[src/rtl/game_pkg.sv]
// Shared definitions for the grid game: board geometry, start positions,
// turn-controller state encoding and result codes.
package game_pkg;

    localparam int GRID_MAX = 11;
    localparam int P0_START_X = 3;
    localparam int P0_START_Y = 3;
    localparam int P1_START_X = 9;
    localparam int P1_START_Y = 9;

    typedef enum logic [2:0] {
        ST_IDLE   = 3'd0,
        ST_WAIT   = 3'd1,
        ST_APPLY  = 3'd2,
        ST_REJECT = 3'd3,
        ST_SETTLE = 3'd4,
        ST_OVER   = 3'd5
    } state_e;

    typedef enum logic [1:0] {
        WIN_NONE = 2'b00,
        WIN_P0   = 2'b01,
        WIN_P1   = 2'b10,
        WIN_DRAW = 2'b11
    } winner_e;

    // Magnitude of a 5-bit two's complement value; -16 maps to 16 so it
    // can never pass a magnitude limit below 16.
    function automatic logic [5:0] abs5(input logic signed [4:0] v);
        logic signed [5:0] w;
        w = {v[4], v};
        return w[5] ? 6'(-w) : 6'(w);
    endfunction

endpackage

[src/rtl/move_check.sv]
// Combinational legality check for one requested move: both axis
// magnitudes within MAX_MAG and not the null move.
module move_check
    import game_pkg::*;
#(
    parameter int MAX_MAG = 3
) (
    input  logic [4:0] x_i,
    input  logic [4:0] y_i,
    output logic       legal_o
);

    logic [5:0] ax;
    logic [5:0] ay;
    logic       in_range;
    logic       is_null;

    assign ax       = abs5(x_i);
    assign ay       = abs5(y_i);
    assign in_range = (ax <= 6'(MAX_MAG)) && (ay <= 6'(MAX_MAG));
    assign is_null  = (x_i == 5'd0) && (y_i == 5'd0);
    assign legal_o  = in_range && !is_null;

endmodule

[src/rtl/turn_controller.sv]
// Two-player turn scheduler: validates moves, drives the shared move bus
// and point enables, alternates turns and latches capture/draw results.
module turn_controller
    import game_pkg::*;
#(
    parameter int MAX_TURNS = 20,
    parameter int MAX_MAG   = 3
) (
    input  logic       clk,
    input  logic       rst,
    input  logic       start,
    input  logic [1:0] move_valid,
    input  logic [4:0] x_req0,
    input  logic [4:0] y_req0,
    input  logic [4:0] x_req1,
    input  logic [4:0] y_req1,
    input  logic [4:0] x0,
    input  logic [4:0] y0,
    input  logic [4:0] x1,
    input  logic [4:0] y1,
    output logic [4:0] mv_x,
    output logic [4:0] mv_y,
    output logic       en0,
    output logic       en1,
    output logic [1:0] move_ack,
    output logic       move_err,
    output logic       turn,
    output logic [5:0] turn_count,
    output logic       game_over,
    output logic [1:0] winner
);

    state_e     state_q, state_d;
    logic [4:0] mv_x_q, mv_x_d;
    logic [4:0] mv_y_q, mv_y_d;
    logic       en0_q, en0_d;
    logic       en1_q, en1_d;
    logic [1:0] ack_q, ack_d;
    logic       err_q, err_d;
    logic       turn_q, turn_d;
    logic [5:0] cnt_q, cnt_d;
    logic       over_q, over_d;
    winner_e    win_q, win_d;

    logic [4:0] req_x;
    logic [4:0] req_y;
    logic       req_vld;
    logic       req_legal;
    logic       capture;
    logic [5:0] cnt_inc;

    // Only the player whose turn it is gets looked at; the other request is ignored.
    assign req_x   = turn_q ? x_req1 : x_req0;
    assign req_y   = turn_q ? y_req1 : y_req0;
    assign req_vld = turn_q ? move_valid[1] : move_valid[0];

    move_check #(
        .MAX_MAG (MAX_MAG)
    ) u_move_check (
        .x_i     (req_x),
        .y_i     (req_y),
        .legal_o (req_legal)
    );

    assign capture = (x0 == x1) && (y0 == y1);
    assign cnt_inc = cnt_q + 6'd1;

    always_ff @(posedge clk or negedge rst) begin
        if (!rst) begin
            state_q <= ST_IDLE;
            mv_x_q  <= '0;
            mv_y_q  <= '0;
            en0_q   <= 1'b0;
            en1_q   <= 1'b0;
            ack_q   <= '0;
            err_q   <= 1'b0;
            turn_q  <= 1'b0;
            cnt_q   <= '0;
            over_q  <= 1'b0;
            win_q   <= WIN_NONE;
        end else begin
            state_q <= state_d;
            mv_x_q  <= mv_x_d;
            mv_y_q  <= mv_y_d;
            en0_q   <= en0_d;
            en1_q   <= en1_d;
            ack_q   <= ack_d;
            err_q   <= err_d;
            turn_q  <= turn_d;
            cnt_q   <= cnt_d;
            over_q  <= over_d;
            win_q   <= win_d;
        end
    end

    always_comb begin
        state_d = state_q;
        mv_x_d  = mv_x_q;
        mv_y_d  = mv_y_q;
        en0_d   = 1'b0;
        en1_d   = 1'b0;
        ack_d   = '0;
        err_d   = 1'b0;
        turn_d  = turn_q;
        cnt_d   = cnt_q;
        over_d  = over_q;
        win_d   = win_q;

        case (state_q)
            ST_IDLE: begin
                if (start) begin
                    state_d = ST_WAIT;
                    turn_d  = 1'b0;
                    cnt_d   = '0;
                end
            end
            // Enable and ack are registered here so they are high for the
            // whole APPLY/REJECT cycle that follows.
            ST_WAIT: begin
                if (req_vld) begin
                    ack_d = turn_q ? 2'b10 : 2'b01;
                    if (req_legal) begin
                        state_d = ST_APPLY;
                        mv_x_d  = req_x;
                        mv_y_d  = req_y;
                        en0_d   = ~turn_q;
                        en1_d   = turn_q;
                    end else begin
                        state_d = ST_REJECT;
                        err_d   = 1'b1;
                    end
                end
            end
            ST_APPLY: begin
                state_d = ST_SETTLE;
            end
            ST_REJECT: begin
                state_d = ST_WAIT;
            end
            ST_SETTLE: begin
                cnt_d = cnt_inc;
                if (capture) begin
                    win_d   = turn_q ? WIN_P1 : WIN_P0;
                    over_d  = 1'b1;
                    state_d = ST_OVER;
                end else if (cnt_inc == 6'(MAX_TURNS)) begin
                    win_d   = WIN_DRAW;
                    over_d  = 1'b1;
                    state_d = ST_OVER;
                end else begin
                    turn_d  = ~turn_q;
                    state_d = ST_WAIT;
                end
            end
            ST_OVER: begin
                state_d = ST_OVER;
            end
            default: begin
                state_d = ST_IDLE;
            end
        endcase
    end

    assign mv_x       = mv_x_q;
    assign mv_y       = mv_y_q;
    assign en0        = en0_q;
    assign en1        = en1_q;
    assign move_ack   = ack_q;
    assign move_err   = err_q;
    assign turn       = turn_q;
    assign turn_count = cnt_q;
    assign game_over  = over_q;
    assign winner     = win_q;

endmodule

[config.mk]
export PLATFORM = ihp-sg13g2
export DESIGN_NAME = turn_controller
export DESIGN_NICKNAME = d
export VERILOG_FILES = /design/src/rtl/game_pkg.sv /design/src/rtl/move_check.sv /design/src/rtl/turn_controller.sv
export SDC_FILE = /design/constraint.sdc
export NUM_CORES = 1
export LEC_CHECK = 0
export ABC_AREA = 0
export ABC_CLOCK_PERIOD_IN_PS = 1700
export BUFFER_PORTS_ARGS = -buffer_cell sg13g2_buf_2
export CAP_MARGIN = 20
export CORE_MARGIN = 35
export CORE_UTILIZATION = 28
export DETAILED_ROUTE_END_ITERATION = 16
export PLACE_DENSITY = 0.56
export SYNTH_ARGS = -nofsm -noshare
export SYNTH_HDL_FRONTEND = slang
export SYNTH_SLANG_ARGS = --single-unit
[constraint.sdc]
create_clock -name clk -period 1.7 [get_ports clk]
set_input_delay 0.425 -clock clk [delete_from_list [all_inputs] [get_ports clk]]
set_output_delay 0.425 -clock clk [all_outputs]
set_load 0.02 [all_outputs]
; ---- Word-level counts from Yosys, hierarchy flattened
; Cells that the tools add are included.
[word_totals]
ff_bits = 28
in_bits = 45
out_inout_bits = 25
elab_cells = 77
[classes]
add_sub_neg = 3
magnitude_cmp = 2
eq_ne = 12
mux = 33
bitwise = 1
n_reduce_logical = 15
[op_table]
columns = operator, n
row1 = 2-to-1 mux 6 bit, 3
row2 = case mux 3 bit (6 select lines), 1
row3 = 2-to-1 mux 1 bit, 16
row4 = less-or-equal comparator 6 x 2 -> 1 bit (second input constant), 2
row5 = 2-to-1 mux 3 bit, 4
row6 = negator 5 -> 6 bit, 2
row7 = case mux 6 bit (2 select lines), 1
row8 = equality test 5 bit, 2
row9 = logical NOT 5 bit, 2
row10 = 2-to-1 mux 2 bit, 5
row11 = 2-to-1 mux 5 bit, 2
row12 = != test 2 bit (second input constant), 4
row13 = adder 6 x 1 -> 6 bit (second input constant), 1
row14 = equality test 3 x 2 -> 1 bit (second input constant), 2
row15 = equality test 3 bit (second input constant), 2
row16 = equality test 6 x 5 -> 1 bit (second input constant), 1
row17 = AND reduction 2 bit, 3
row18 = logical AND 1 bit, 4
row19 = AND reduction 4 bit, 1
row20 = nonzero test 2 bit, 2
row21 = equality test 3 x 1 -> 1 bit (second input constant), 1
row22 = logical NOT 3 bit, 1
row23 = AND reduction 3 bit, 1
row24 = case mux 1 bit (2 select lines), 1
row25 = other kinds (2), 2

; ---- Longest topological paths before layout
; Gate-level depths: netlist of run 1.
[logic_depth]
word_depth = 9
mapped_depth = 8
depth_no_buf = 5

; ---- By module
; A second synthesis of run 1 with hierarchy kept.
[unflattened]
cells_unflattened = 135
hier_area_um2 = 2612.7
[by_module_without_submodules]
columns = module, n_inst, cells_each, area_per_inst_um2, seq_area_each_um2
row1 = turn_controller, 1, 126, 2518.3, 1371.7
row2 = move_check, 1, 9, 94.3, 0.0

; ---- Worst setup path after synthesis of run 1
; No wires, ideal clock.
[synth_timing]
path_type = input-to-reg
start = in y_req0[3]
end = reg mv_x_q[2] (netlist: mv_x[2])
setup_time_ns = 0.122
t_arrival_ns = 1.272
required_ns = 1.578
slack_ns = 0.305
stages = 6
path_buffers = 1
cell_sequence = mux2_2 or3_1 a21o_1 nor4_2 buf_8 mux2_1
[synth_via]
elab_chain_cells = 7
elab_cells_between_ends = 10
classes_between = add/sub: 1 / order compare: 1 / mux: 2 / reduce/logical: 6
[synth_rtl]
columns = element, line_no
row1 = from (decl), turn_controller.sv:14  ; input logic [4:0] y_req0,
row2 = 2-to-1 mux 5 bit *, turn_controller.sv:54  ; assign req_y = turn_q ? y_req1 : y_req0;
row3 = negator 5 -> 6 bit, game_pkg.sv:32  ; return w[5] ? 6'(-w) : 6'(w);
row4 = 2-to-1 mux 6 bit, game_pkg.sv:32
row5 = less-or-equal comparator 6 x 2 -> 1 bit, move_check.sv:20  ; assign in_range = (ax <= 6'(MAX_MAG)) && (ay <= 6'(MAX_MAG));
row6 = logical AND 1 bit, move_check.sv:20
row7 = logical AND 1 bit *, move_check.sv:22  ; assign legal_o = in_range && !is_null;
row8 = AND reduction 3 bit (no source line) *, --
row9 = to (signal assigned), turn_controller.sv:83  ; mv_x_q <= mv_x_d;
row10 = to (decl), turn_controller.sv:34  ; logic [4:0] mv_x_q, mv_x_d;
; Every way passes the cells marked *; elsewhere a longest branch is shown, timed or not.
; A chain may end at the register's enable or synchronous reset.

; ---- Worst setup path in the final report of run 1
[layout_timing]
start = reg turn_q (netlist: turn)
end = reg mv_x_q[2] (netlist: mv_x[2])
[layout_via]
elab_chain_cells = 7
elab_cells_between_ends = 16
classes_between = add/sub: 2 / order compare: 2 / mux: 5 / reduce/logical: 7
[layout_rtl]
columns = element, line_no
row1 = from (decl), turn_controller.sv:40  ; logic turn_q, turn_d;
row2 = from (signal assigned), turn_controller.sv:89  ; turn_q <= turn_d;
row3 = "2-to-1 mux 5 bit, on equally long branches", "turn_controller.sv:53, turn_controller.sv:54"
row4 = negator 5 -> 6 bit, game_pkg.sv:32
row5 = 2-to-1 mux 6 bit, game_pkg.sv:32
row6 = less-or-equal comparator 6 x 2 -> 1 bit, move_check.sv:20
row7 = logical AND 1 bit, move_check.sv:20
row8 = logical AND 1 bit, move_check.sv:22
row9 = AND reduction 3 bit (no source line), --
; Several ways; a longest one is shown, not always the timed one.

==> flow_summary.toml, run 1 <==
[cts]
clock-sinks = 28
clock-root-buffer = "buf_4"
clockBufferDepth = 2
postCtsSetupBuffers = 0
cts_made_buffers = 5
clkLatencyLatePin_ns = 0.19
post_cts_resized = 0
tritoncts = "built"
cts-hold-fix-buffers = 0
h-tree-depth = 2
path_clk_slew_ns = 0.05

[grt]
antenna_found_initial = 0
top_usage_layer = "Metal3"
grt_pass1_wl_um = 9730
grt_pass1_vias = 1340
use_metal2_pct = 5.88
globalRoutemetal3Util_pct = 6.64
metal4_usage_pct = 0
overflow = 0
grt_start_max_net_pins = 9
grt_usage_pct = 3.16

[sta]
max_slew.worst_pin.slew_ns = 0.335
drv_fanout = 0
slew_headroom_pct = 86.6
clock.fmax_ghz = 0.699
drv_slew = 0
skew_ns = 0.00350
setup_viol = 0
finalHoldViolations = 0
fin_crit_sh_pct = 84.1
min_period_ns = 1.43
fin_setup_tns_ns = 0
grt_setup_unrepaired = "false"

[synth]
synth-simple-area-share_pct = 18.7
ys_seq_area_share_pct = 49.8
synth-xor-area-share_pct = 5.27
synthDistinctLibCells = 28
ys_ff_latch = 28
synth-compound-area-share_pct = 9.68
synth_area_sq_um = 2750
synth_comb_area_leader = "simple AND/OR/NAND/NOR gates"
yosys_warnings = 1
synth_nets = 199
postSynthCellCount = 154
syn_avg_cell_area_sq_um = 17.9
synthMuxAreaShare_pct = 11.9

[finish]
seqCellArea_sq_um = 1370
final_cells = 236
drive_above_1_share_pct = 33.1
design_area_sq_um = 3480
area_growth_pct = 26.4
fin_nets = 283
multi_input_area_sq_um = 1260
fillerInstances = 614
n_antenna_cell = 0
final_util_pct = 37.2

[floorplan]
n_tap_cell = 0
rows = 25
start_util_pct = 29.5
dieArea_sq_um = 28600
ios = 70
die_w_um = 169
die_h_um = 169
core-area_sq_um = 9340

[hold_path]
hold_depth = 2
min_to = "game_over$_DFFE_PN0P_"
hp-class = "flop to flop"
worstHoldStart = "game_over$_DFFE_PN0P_"

[critical_path]
path_class = "flop to flop"
r2r_cells = 7
worstPathRequired_ns = 1.78
r2r_end = "mv_x[2]$_DFFE_PN0P_"
regToRegStartpoint = "turn$_DFFE_PN0P_"
cp_data_arrival_time_ns = 1.51
cp_max_fo = 8
cp-end-kind = "flop"
startpoint_type = "flop"
r2r_slack_ns = 0.27

[pwr]
sw_frac_of_total_pct = 28.2
pwr-share-clk_pct = 10.1
pwr-share-seq_pct = 56.0
vdd_drop_max_uv = 4320
leakagePower_nw = 381
p_per_area_nw_per_um2 = 686
internal-power_w = 0.00171
combPwrFrac_pct = 33.8
switchingPower_w = 0.000674

[placed_design]
numPlacedInstances = 231
portBuffers = 69
hpwl_um = 6110
placed_cell_area_sq_um = 3410
gp_congestion = 0.566

[routing]
metal3_wirelength_um = 4050
drt_iter0_drc = 37
viasPerCell = 5.58
route.detailed.drc = 0
wl_metal4_um = 13
drt-metal2-wl_um = 2970
num_vias = 1316
wl_per_cell_um = 29.8
firstDrtPassIters = 3
ant_nets = 0
wl_um = 7030

[flow_run]
cap_violations = 0

[run_status]
status = "complete, no violations"
[worst max-delay path by stage]
| stage | start | to | slack, ns |
|---|---|---|---|
| floorplan | y_req0[3] | mv_x[2]$_DFFE_PN0P_ | 0.31 |
| global placement | y_req1[3] | mv_x[1]$_DFFE_PN0P_ | 0.20 |
| detailed placement | y_req0[3] | mv_y[1]$_DFFE_PN0P_ | 0.17 |
| CTS | turn$_DFFE_PN0P_ | mv_x[2]$_DFFE_PN0P_ | 0.24 |
| global route | turn$_DFFE_PN0P_ | mv_x[1]$_DFFE_PN0P_ | 0.13 |
| finish | turn$_DFFE_PN0P_ | mv_x[2]$_DFFE_PN0P_ | 0.27 |
[synthesized netlist by cell type]
master	instances	share of area (%)
and2_1	4	1.3
nor3_1	8	2.6
dfrbpq_1	28	50
a22oi_1	2	0.79
buf_2	1	0.33
buf_1	3	0.79
nor4_2	1	0.79
nand3_1	4	1.3
a21o_1	3	1.4
or3_1	3	1.4
a21oi_1	5	1.6
nor4_1	2	0.79
inv_1	9	1.8
nand3b_1	1	0.46
nand2b_1	6	2.0
nor2_1	13	3.4
or2_1	1	0.33
xor2_1	2	1.1
nor2b_1	1	0.33
nand2_1	10	2.6
mux2_2	1	0.72
a221oi_1	3	1.6
o21ai_1	13	4.3
or4_1	1	0.53
nand4_1	2	0.79
xnor2_1	8	4.2
mux2_1	17	11
buf_8	2	1.7
[critical path, cell delays in order (launching register included)]
cell      delay (ns)
dfrbpq_1        0.25
buf_1           0.19
nand2_1         0.10
and2_1          0.09
or3_1           0.16
nor4_2          0.16
buf_2           0.18
mux2_1          0.18
[power by group through the flow]
stage	combinational (W)	sequential [W]	clock [W]
floorplan	0.000420	0.00144	0
global placement	0.000827	0.00135	0
detailed placement	0.000830	0.00136	0
CTS	0.000832	0.00135	0.000252
global route	0.000888	0.00137	0.000271
finish	0.000808	0.00134	0.000242
[state kept, by name, indices dropped and copies added (netlist names)]
signal,flops
move_ack,2
mv_x,5
turn_count,6
winner,2
turn,1
game_over,1
en0,1
mv_y,5
en1,1
state_q,3
move_err,1
[per-stage QoR]
| stage | power [W] | setup slack (ns) | hold WS [ns] |
|---|---|---|---|
| global placement | 0.00218 | 0.195 | 0.275 |
| finish | 0.00239 | 0.270 | 0.288 |
| floorplan | 0.00186 | 0.305 | 0.307 |
| detailed placement | 0.00219 | 0.171 | 0.275 |
| CTS | 0.00243 | 0.235 | 0.291 |
| global route | 0.00253 | 0.128 | 0.313 |
[cell usage in the layout (no fill, tap or decap), types with 3 or more instances in the layout]
master and instances:
a21o_1 3, a21oi_1 5, a221oi_1 3, and2_1 4, buf_1 12, buf_2 71, buf_4 5, dfrbpq_1 28
inv_1 9, mux2_1 17, nand2_1 10, nand2b_1 6, nand3_1 4, nor2_1 13, nor3_1 8, o21ai_1 13
or3_1 3, xnor2_1 8
[final cells by class]
class                      instances  share of cell area [%]
sequential                        28                    39.4
multi-input combinational        111                    36.1
timing repair buffer              83                    21.0
clock buffer                       5                    2.09
inverter                           9                    1.41
[metal layers]
| metal | share of wire (%) | vias to the layer above |
|---|---|---|
| Metal2 | 42 | 584 |
| Metal1 | - | 726 |
| Metal5 | 0 | - |
| Metal4 | 0.18 | 0 |
| Metal3 | 58 | 6 |
[logic make-up (layout without fill, tap and decap cells)]
family	Yosys count	count (layout)
and+or+nand+nor	57	57
DFF	28	28
AOI/OAI and AO/OA	26	26
muxes	18	18
buffers and inverters	15	97
xor gates and xnor gates	10	10
(Power assumes the default switching activity.)
==> run 2: changes to the inputs <==
Settings changed: ABC_CLOCK_PERIOD_IN_PS 1700 to 1400.
Clock period 1.7 ns to 1.4 ns, I/O delays scaled along.
==> run 2 against run 1 <==
Power rose by 23%. Via count increased by 2.1%. Critical path depth up 1. Routed wire length is 1.7% higher. First-iteration DRC count rose by 32%. Largest cell class unchanged. Sequential share of layout area shrank 0.66 points. Utilization rose by 0.68 points.
==> flow_summary.toml, run 2 (same netlist as run 1, synthesis figures left out) <==
[run_status]
status = "complete, no violations"

[floorplan]
die_w_um = 169
die_h_um = 169
start_util_pct = 29.5
core-area_sq_um = 9340
ios = 70
rows = 25
n_tap_cell = 0
dieArea_sq_um = 28600

[cts]
clock-sinks = 28
h-tree-depth = 2
cts_made_buffers = 5
clkLatencyLatePin_ns = 0.19
path_clk_slew_ns = 0.05
postCtsSetupBuffers = 0
post_cts_resized = 0
clockBufferDepth = 2
tritoncts = "built"
clock-root-buffer = "buf_4"
cts-hold-fix-buffers = 0

[hold_path]
worstHoldStart = "game_over$_DFFE_PN0P_"
min_to = "game_over$_DFFE_PN0P_"
hp-class = "flop to flop"
hold_depth = 2

[sta]
fin_crit_sh_pct = 93.8
timing.final.ws_setup_ns = 0.0873
fin_setup_tns_ns = 0
slew_headroom_pct = 90.2
drv_slew = 0
drv_fanout = 0
setup_viol = 0
skew_ns = 0.00651
finalHoldViolations = 0
clock.fmax_ghz = 0.762
min_period_ns = 1.31
max_slew.worst_pin.slew_ns = 0.246
grt_setup_unrepaired = "false"

[critical_path]
cp_data_arrival_time_ns = 1.39
regToRegStartpoint = "turn$_DFFE_PN0P_"
startpoint_type = "flop"
path_class = "flop to flop"
cp_max_fo = 8
worstPathRequired_ns = 1.48
r2r_cells = 8
r2r_end = "mv_y[2]$_DFFE_PN0P_"
cp-end-kind = "flop"
r2r_slack_ns = 0.09

[routing]
firstDrtPassIters = 4
drt_iter0_drc = 49
wl_um = 7150
route.detailed.drc = 0
wl_per_cell_um = 29.5
num_vias = 1344
ant_nets = 0
viasPerCell = 5.55

[grt]
overflow = 0
grt_pass1_wl_um = 10300
grt_pass1_vias = 1427
grt_usage_pct = 3.31
grt_start_max_net_pins = 9
antenna_found_initial = 0

[placed_design]
hpwl_um = 6280
portBuffers = 69
dp_slack_ns = 0.0117
gp_congestion = 0.563

[finish]
seqCellArea_sq_um = 1370
largest_register_ffs = 6
fillerInstances = 603
layout.cells.most_common = "buf_2"
multi_input_area_sq_um = 1260
area_growth_pct = 28.7
drive_above_1_share_pct = 33.5
n_antenna_cell = 0
fin_nets = 289
final_cell_mix = "buf_2, dfrbpq_1, mux2_1, buf_1"

[pwr]
leakagePower_nw = 380
vdd_drop_max_uv = 4050
p_per_area_nw_per_um2 = 831

[flow_run]
cap_violations = 0
[run 2: cell types whose count changed in the layout (fill, tap and decap cells not counted)]
cell	before	now
buf_1	12	16
buf_2	71	72
buf_8	0	1
dfrbpq_1	28	27
dfrbpq_2	0	1
[run 2: power by group]
group          internal (W)  total, W  switching, W
logic              0.000492   0.00101      0.000518
registers           0.00148   0.00164      0.000152
clock network      0.000132  0.000299      0.000166
[run 2: routing by layer]
| metal | routed length, um | part of all wire, % | track usage (%) | vias to the layer above |
|---|---|---|---|---|
| Metal1 | - | - | - | 735 |
| Metal2 | 3000 | 42 | 6.20 | 603 |
| Metal3 | 4100 | 57 | 6.91 | 6 |
| Metal4 | 45 | 0.63 | 0 | 0 |
| Metal5 | 0 | 0 | 0 | - |
[run 2: critical path: stages, from the launching register on]
cell and delay [ns]:
dfrbpq_2 0.23, buf_2 0.13, buf_2 0.10, nor2_1 0.06
a221oi_1 0.09, a21o_1 0.14, nor4_2 0.14, buf_1 0.15
mux2_1 0.17
[run 2: how the worst max path moves through the flow]
| stage | from | end | cells past startpoint |
|---|---|---|---|
| detailed placement | y_req0[3] | mv_y[2]$_DFFE_PN0P_ | 7 |
| CTS | turn$_DFFE_PN0P_ | mv_y[2]$_DFFE_PN0P_ | 8 |
| finish | turn$_DFFE_PN0P_ | mv_y[2]$_DFFE_PN0P_ | 8 |
| global placement | y_req0[3] | mv_y[2]$_DFFE_PN0P_ | 7 |
| floorplan | turn$_DFFE_PN0P_ | mv_x[2]$_DFFE_PN0P_ | 7 |
| global route | turn$_DFFE_PN0P_ | mv_y[4]$_DFFE_PN0P_ | 8 |
[run 2: layout make-up]
| type | instances | share of cell area (%) |
|---|---|---|
| flip-flops and latches | 28 | 38.8 |
| multi-input cells | 111 | 35.4 |
| repair buffers | 89 | 22.4 |
| clock buffers | 5 | 2.05 |
| inverters | 9 | 1.38 |
[run 2: per-stage QoR]
stage	instances	utilization, %	instance area [sq um]	total power (W)	hold slack, ns
final	242	37.9	3540	0.00294	0.286
after global routing	242	37.9	3540	0.00312	0.321
after CTS	242	37.9	3540	0.00299	0.295
after detailed placement	237	37.1	3470	0.00269	0.280
after global placement	237	37.1	3470	0.00268	0.272
after floorplan	154	-	2750	0.00226	0.307
==> run 3: changes to the inputs <==
Settings changed: SYNTH_HIERARCHICAL set to 1.
==> run 3 against run 2 <==
The flow now finishes with violations (setup timing). Global-route usage about the same. Largest cell class unchanged. Clock power rose by 6.7%. Fmax fell by 16%. Critical path depth increased by 1. Register-to-register slack got worse by 0.26 ns. Combinational power decreased by 90%. Sequential power is 37% lower. Routed wire length fell by 2.1%. Synthesized area is 5.1% lower. Utilization is 2.5 points higher. Sequential share of layout area is essentially flat. Die area is 3.0% lower.
==> flow_summary.toml, run 3 <==
[pwr]
combPwrFrac_pct = 6.9
pwr-share-seq_pct = 71.3
sw_frac_of_total_pct = 14.0
vdd_drop_max_uv = 3110
internal-power_w = 0.00126
switchingPower_w = 0.000205
pwr-share-clk_pct = 21.8
p_per_area_nw_per_um2 = 414
leakagePower_nw = 342

[cts]
clkLatencyLatePin_ns = 0.20
h-tree-depth = 2
cts_made_buffers = 5
clockBufferDepth = 2
clock-sinks = 28
tritoncts = "built"
path_clk_slew_ns = 0.05
cts-hold-fix-buffers = 0
clock-root-buffer = "buf_4"

[grt]
grt_usage_pct = 3.27
globalRoutemetal3Util_pct = 6.33
overflow = 0
metal4_usage_pct = 0
top_usage_layer = "Metal2"
antenna_found_initial = 0
grt_start_max_net_pins = 9
grt_pass1_vias = 1323
use_metal2_pct = 6.78
grt_pass1_wl_um = 9800

[finish]
layout.cells.most_common = "buf_2"
final_cells = 236
final_util_pct = 40.4
fillerInstances = 564
final_cell_mix = "buf_2, dfrbpq_1, buf_1, mux2_1, o21ai_1"
largest_register_ffs = 6
n_antenna_cell = 0
drive_above_1_share_pct = 36.4
area_growth_pct = 35.5
fin_nets = 280

[critical_path]
cp_data_arrival_time_ns = 1.65
worstPathRequired_ns = 1.48
startpoint_type = "flop"
setup.worst_path.start = "turn$_DFFE_PN0P_"
path_class = "flop to flop"
cp-end-kind = "flop"
cp_max_fo = 7
regToRegStartpoint = "turn$_DFFE_PN0P_"

[synth]
postSynthCellCount = 135
yosys_warnings = 4
synth_nets = 180
syn_avg_cell_area_sq_um = 19.4
ys_seq_area_share_pct = 52.5
ys_top_cells_by_area = "dfrbpq_1, mux2_1, xnor2_1"
synth_area_sq_um = 2610
yosysMostFrequentCell = "dfrbpq_1"
yosysTopAreaCell = "dfrbpq_1"
yosys-top-cells-count = "dfrbpq_1, mux2_1, o21ai_1"
synth_top_area_share_pct = 52.5
synthDistinctLibCells = 28
ys_ff_latch = 28
synth_ff_type = "dfrbpq_1"

[routing]
num_vias = 1262
drt_iter0_drc = 19
firstDrtPassIters = 3
wl_um = 6990
ant_nets = 0
wl_per_cell_um = 29.6
route.detailed.drc = 0
viasPerCell = 5.35

[sta]
min_period_ns = 1.57
clock.fmax_ghz = 0.636
setup_viol = 10
fin_crit_sh_pct = 112
slew_headroom_pct = 83.8
skew_ns = 0.00419
max_slew.worst_pin.slew_ns = 0.406
finalHoldViolations = 0
fin_setup_tns_ns = -1.58
hold_slack_ns = 0.312
grt_setup_unrepaired = "true"
drv_slew = 0
drv_fanout = 0
timing.final.ws_setup_ns = -0.172

[placed_design]
portBuffers = 69
hpwl_um = 6000
gp_congestion = 0.575
numPlacedInstances = 223

[floorplan]
start_util_pct = 29.9
dieArea_sq_um = 27800
ios = 70
die_w_um = 167
die_h_um = 167
n_tap_cell = 0
rows = 24
core-area_sq_um = 8750

[hold_path]
worstHoldStart = "turn_count[5]$_DFFE_PN0P_"
hp-class = "flop to flop"

[flow_run]
cap_violations = 0

[run_status]
status = "complete, but fails checks"
violations = "setup timing"
run 3: cell types whose count changed after synthesis, sizes merged, moves of 3 or more:
cell / before / now
inv: 9 / 4
nor3: 8 / 5
buf: 6 / 3
or2: 1 / 4
nand2b: 6 / 2
run 3: stage by stage:
step                      cell area [sq um]  worst slack [ns]  total power, W
final                                  3540            -0.172         0.00146
after global routing                   3540            -0.282         0.00151
after CTS                              3530            -0.184         0.00148
after detailed placement               3390            -0.271         0.00116
after global placement                 3390            -0.232         0.00116
after floorplan                        2640            -0.136         0.00109
run 3: area by class of cell:
cell class              count  area [sq um]  area share [%]
flip-flops and latches     28          1370            38.8
clock buffers               8          94.3            2.67
inverters                   4          21.8           0.615
repair buffers             96           858            24.2
multi-input cells         100          1190            33.7
run 3: path summary, 6_finish.rpt:
| kind | to | slack (ns) | cells past startpoint |
|---|---|---|---|
| max | mv_x[4]$_DFFE_PN0P_ | -0.17 | 9 |
| min | turn_count[5]$_DFFE_PN0P_ | 0.31 | 2 |
| max reg2reg | mv_x[4]$_DFFE_PN0P_ | -0.17 | 9 |
| min reg2reg | turn_count[5]$_DFFE_PN0P_ | 0.31 | 2 |
| max in group asynchronous | mv_y[2]$_DFFE_PN0P_ | 0.70 | 2 |
| min in group asynchronous | turn_count[5]$_DFFE_PN0P_ | 0.39 | 1 |
run 3: per-layer routing:
metal   wire length (um)  part of all wire [%]  vias up
Metal2              3350                    48      555
Metal1                 -                     -      703
Metal3              3640                    52        4
Metal4                 7                  0.10        0
Metal5                 0                     0        -
run 3: power groups by stage:
stage	logic, W	registers, W	clock network [W]
floorplan	0.0000326	0.00106	0
global placement	0.0000980	0.00106	0
detailed placement	0.0000990	0.00106	0
CTS	0.000102	0.00104	0.000331
global route	0.000110	0.00104	0.000357
finish	0.000101	0.00104	0.000319
run 3: worst max-delay path, cell delays in order, from the launching register on:
cell,delay (ns)
dfrbpq_2,0.22
buf_8,0.09
mux2_1,0.18
or3_1,0.16
a221oi_1,0.19
nand3b_1,0.13
nand2b_1,0.12
nor2_2,0.10
buf_2,0.12
mux2_1,0.16
run 3: repair_timing:
action / CTS / global route
pin swaps: 4 / 1
gates resized for setup: 2 / 1
setup buffers: 4 / 1
endpoints found under the setup margin: 10 / 13
run 3: cell families (layout without fill, tap and decap cells):
group | count (synthesis) | in the layout | share of synthesized area [%]
muxes | 20 | 20 | 13.9
AOI/OAI and AO/OA | 24 | 24 | 8.75
and+or+nand+nor | 46 | 46 | 17.3
buffers and inverters | 7 | 108 | 2.01
xor gates and xnor gates | 10 | 10 | 5.56
DFF | 28 | 28 | 52.5
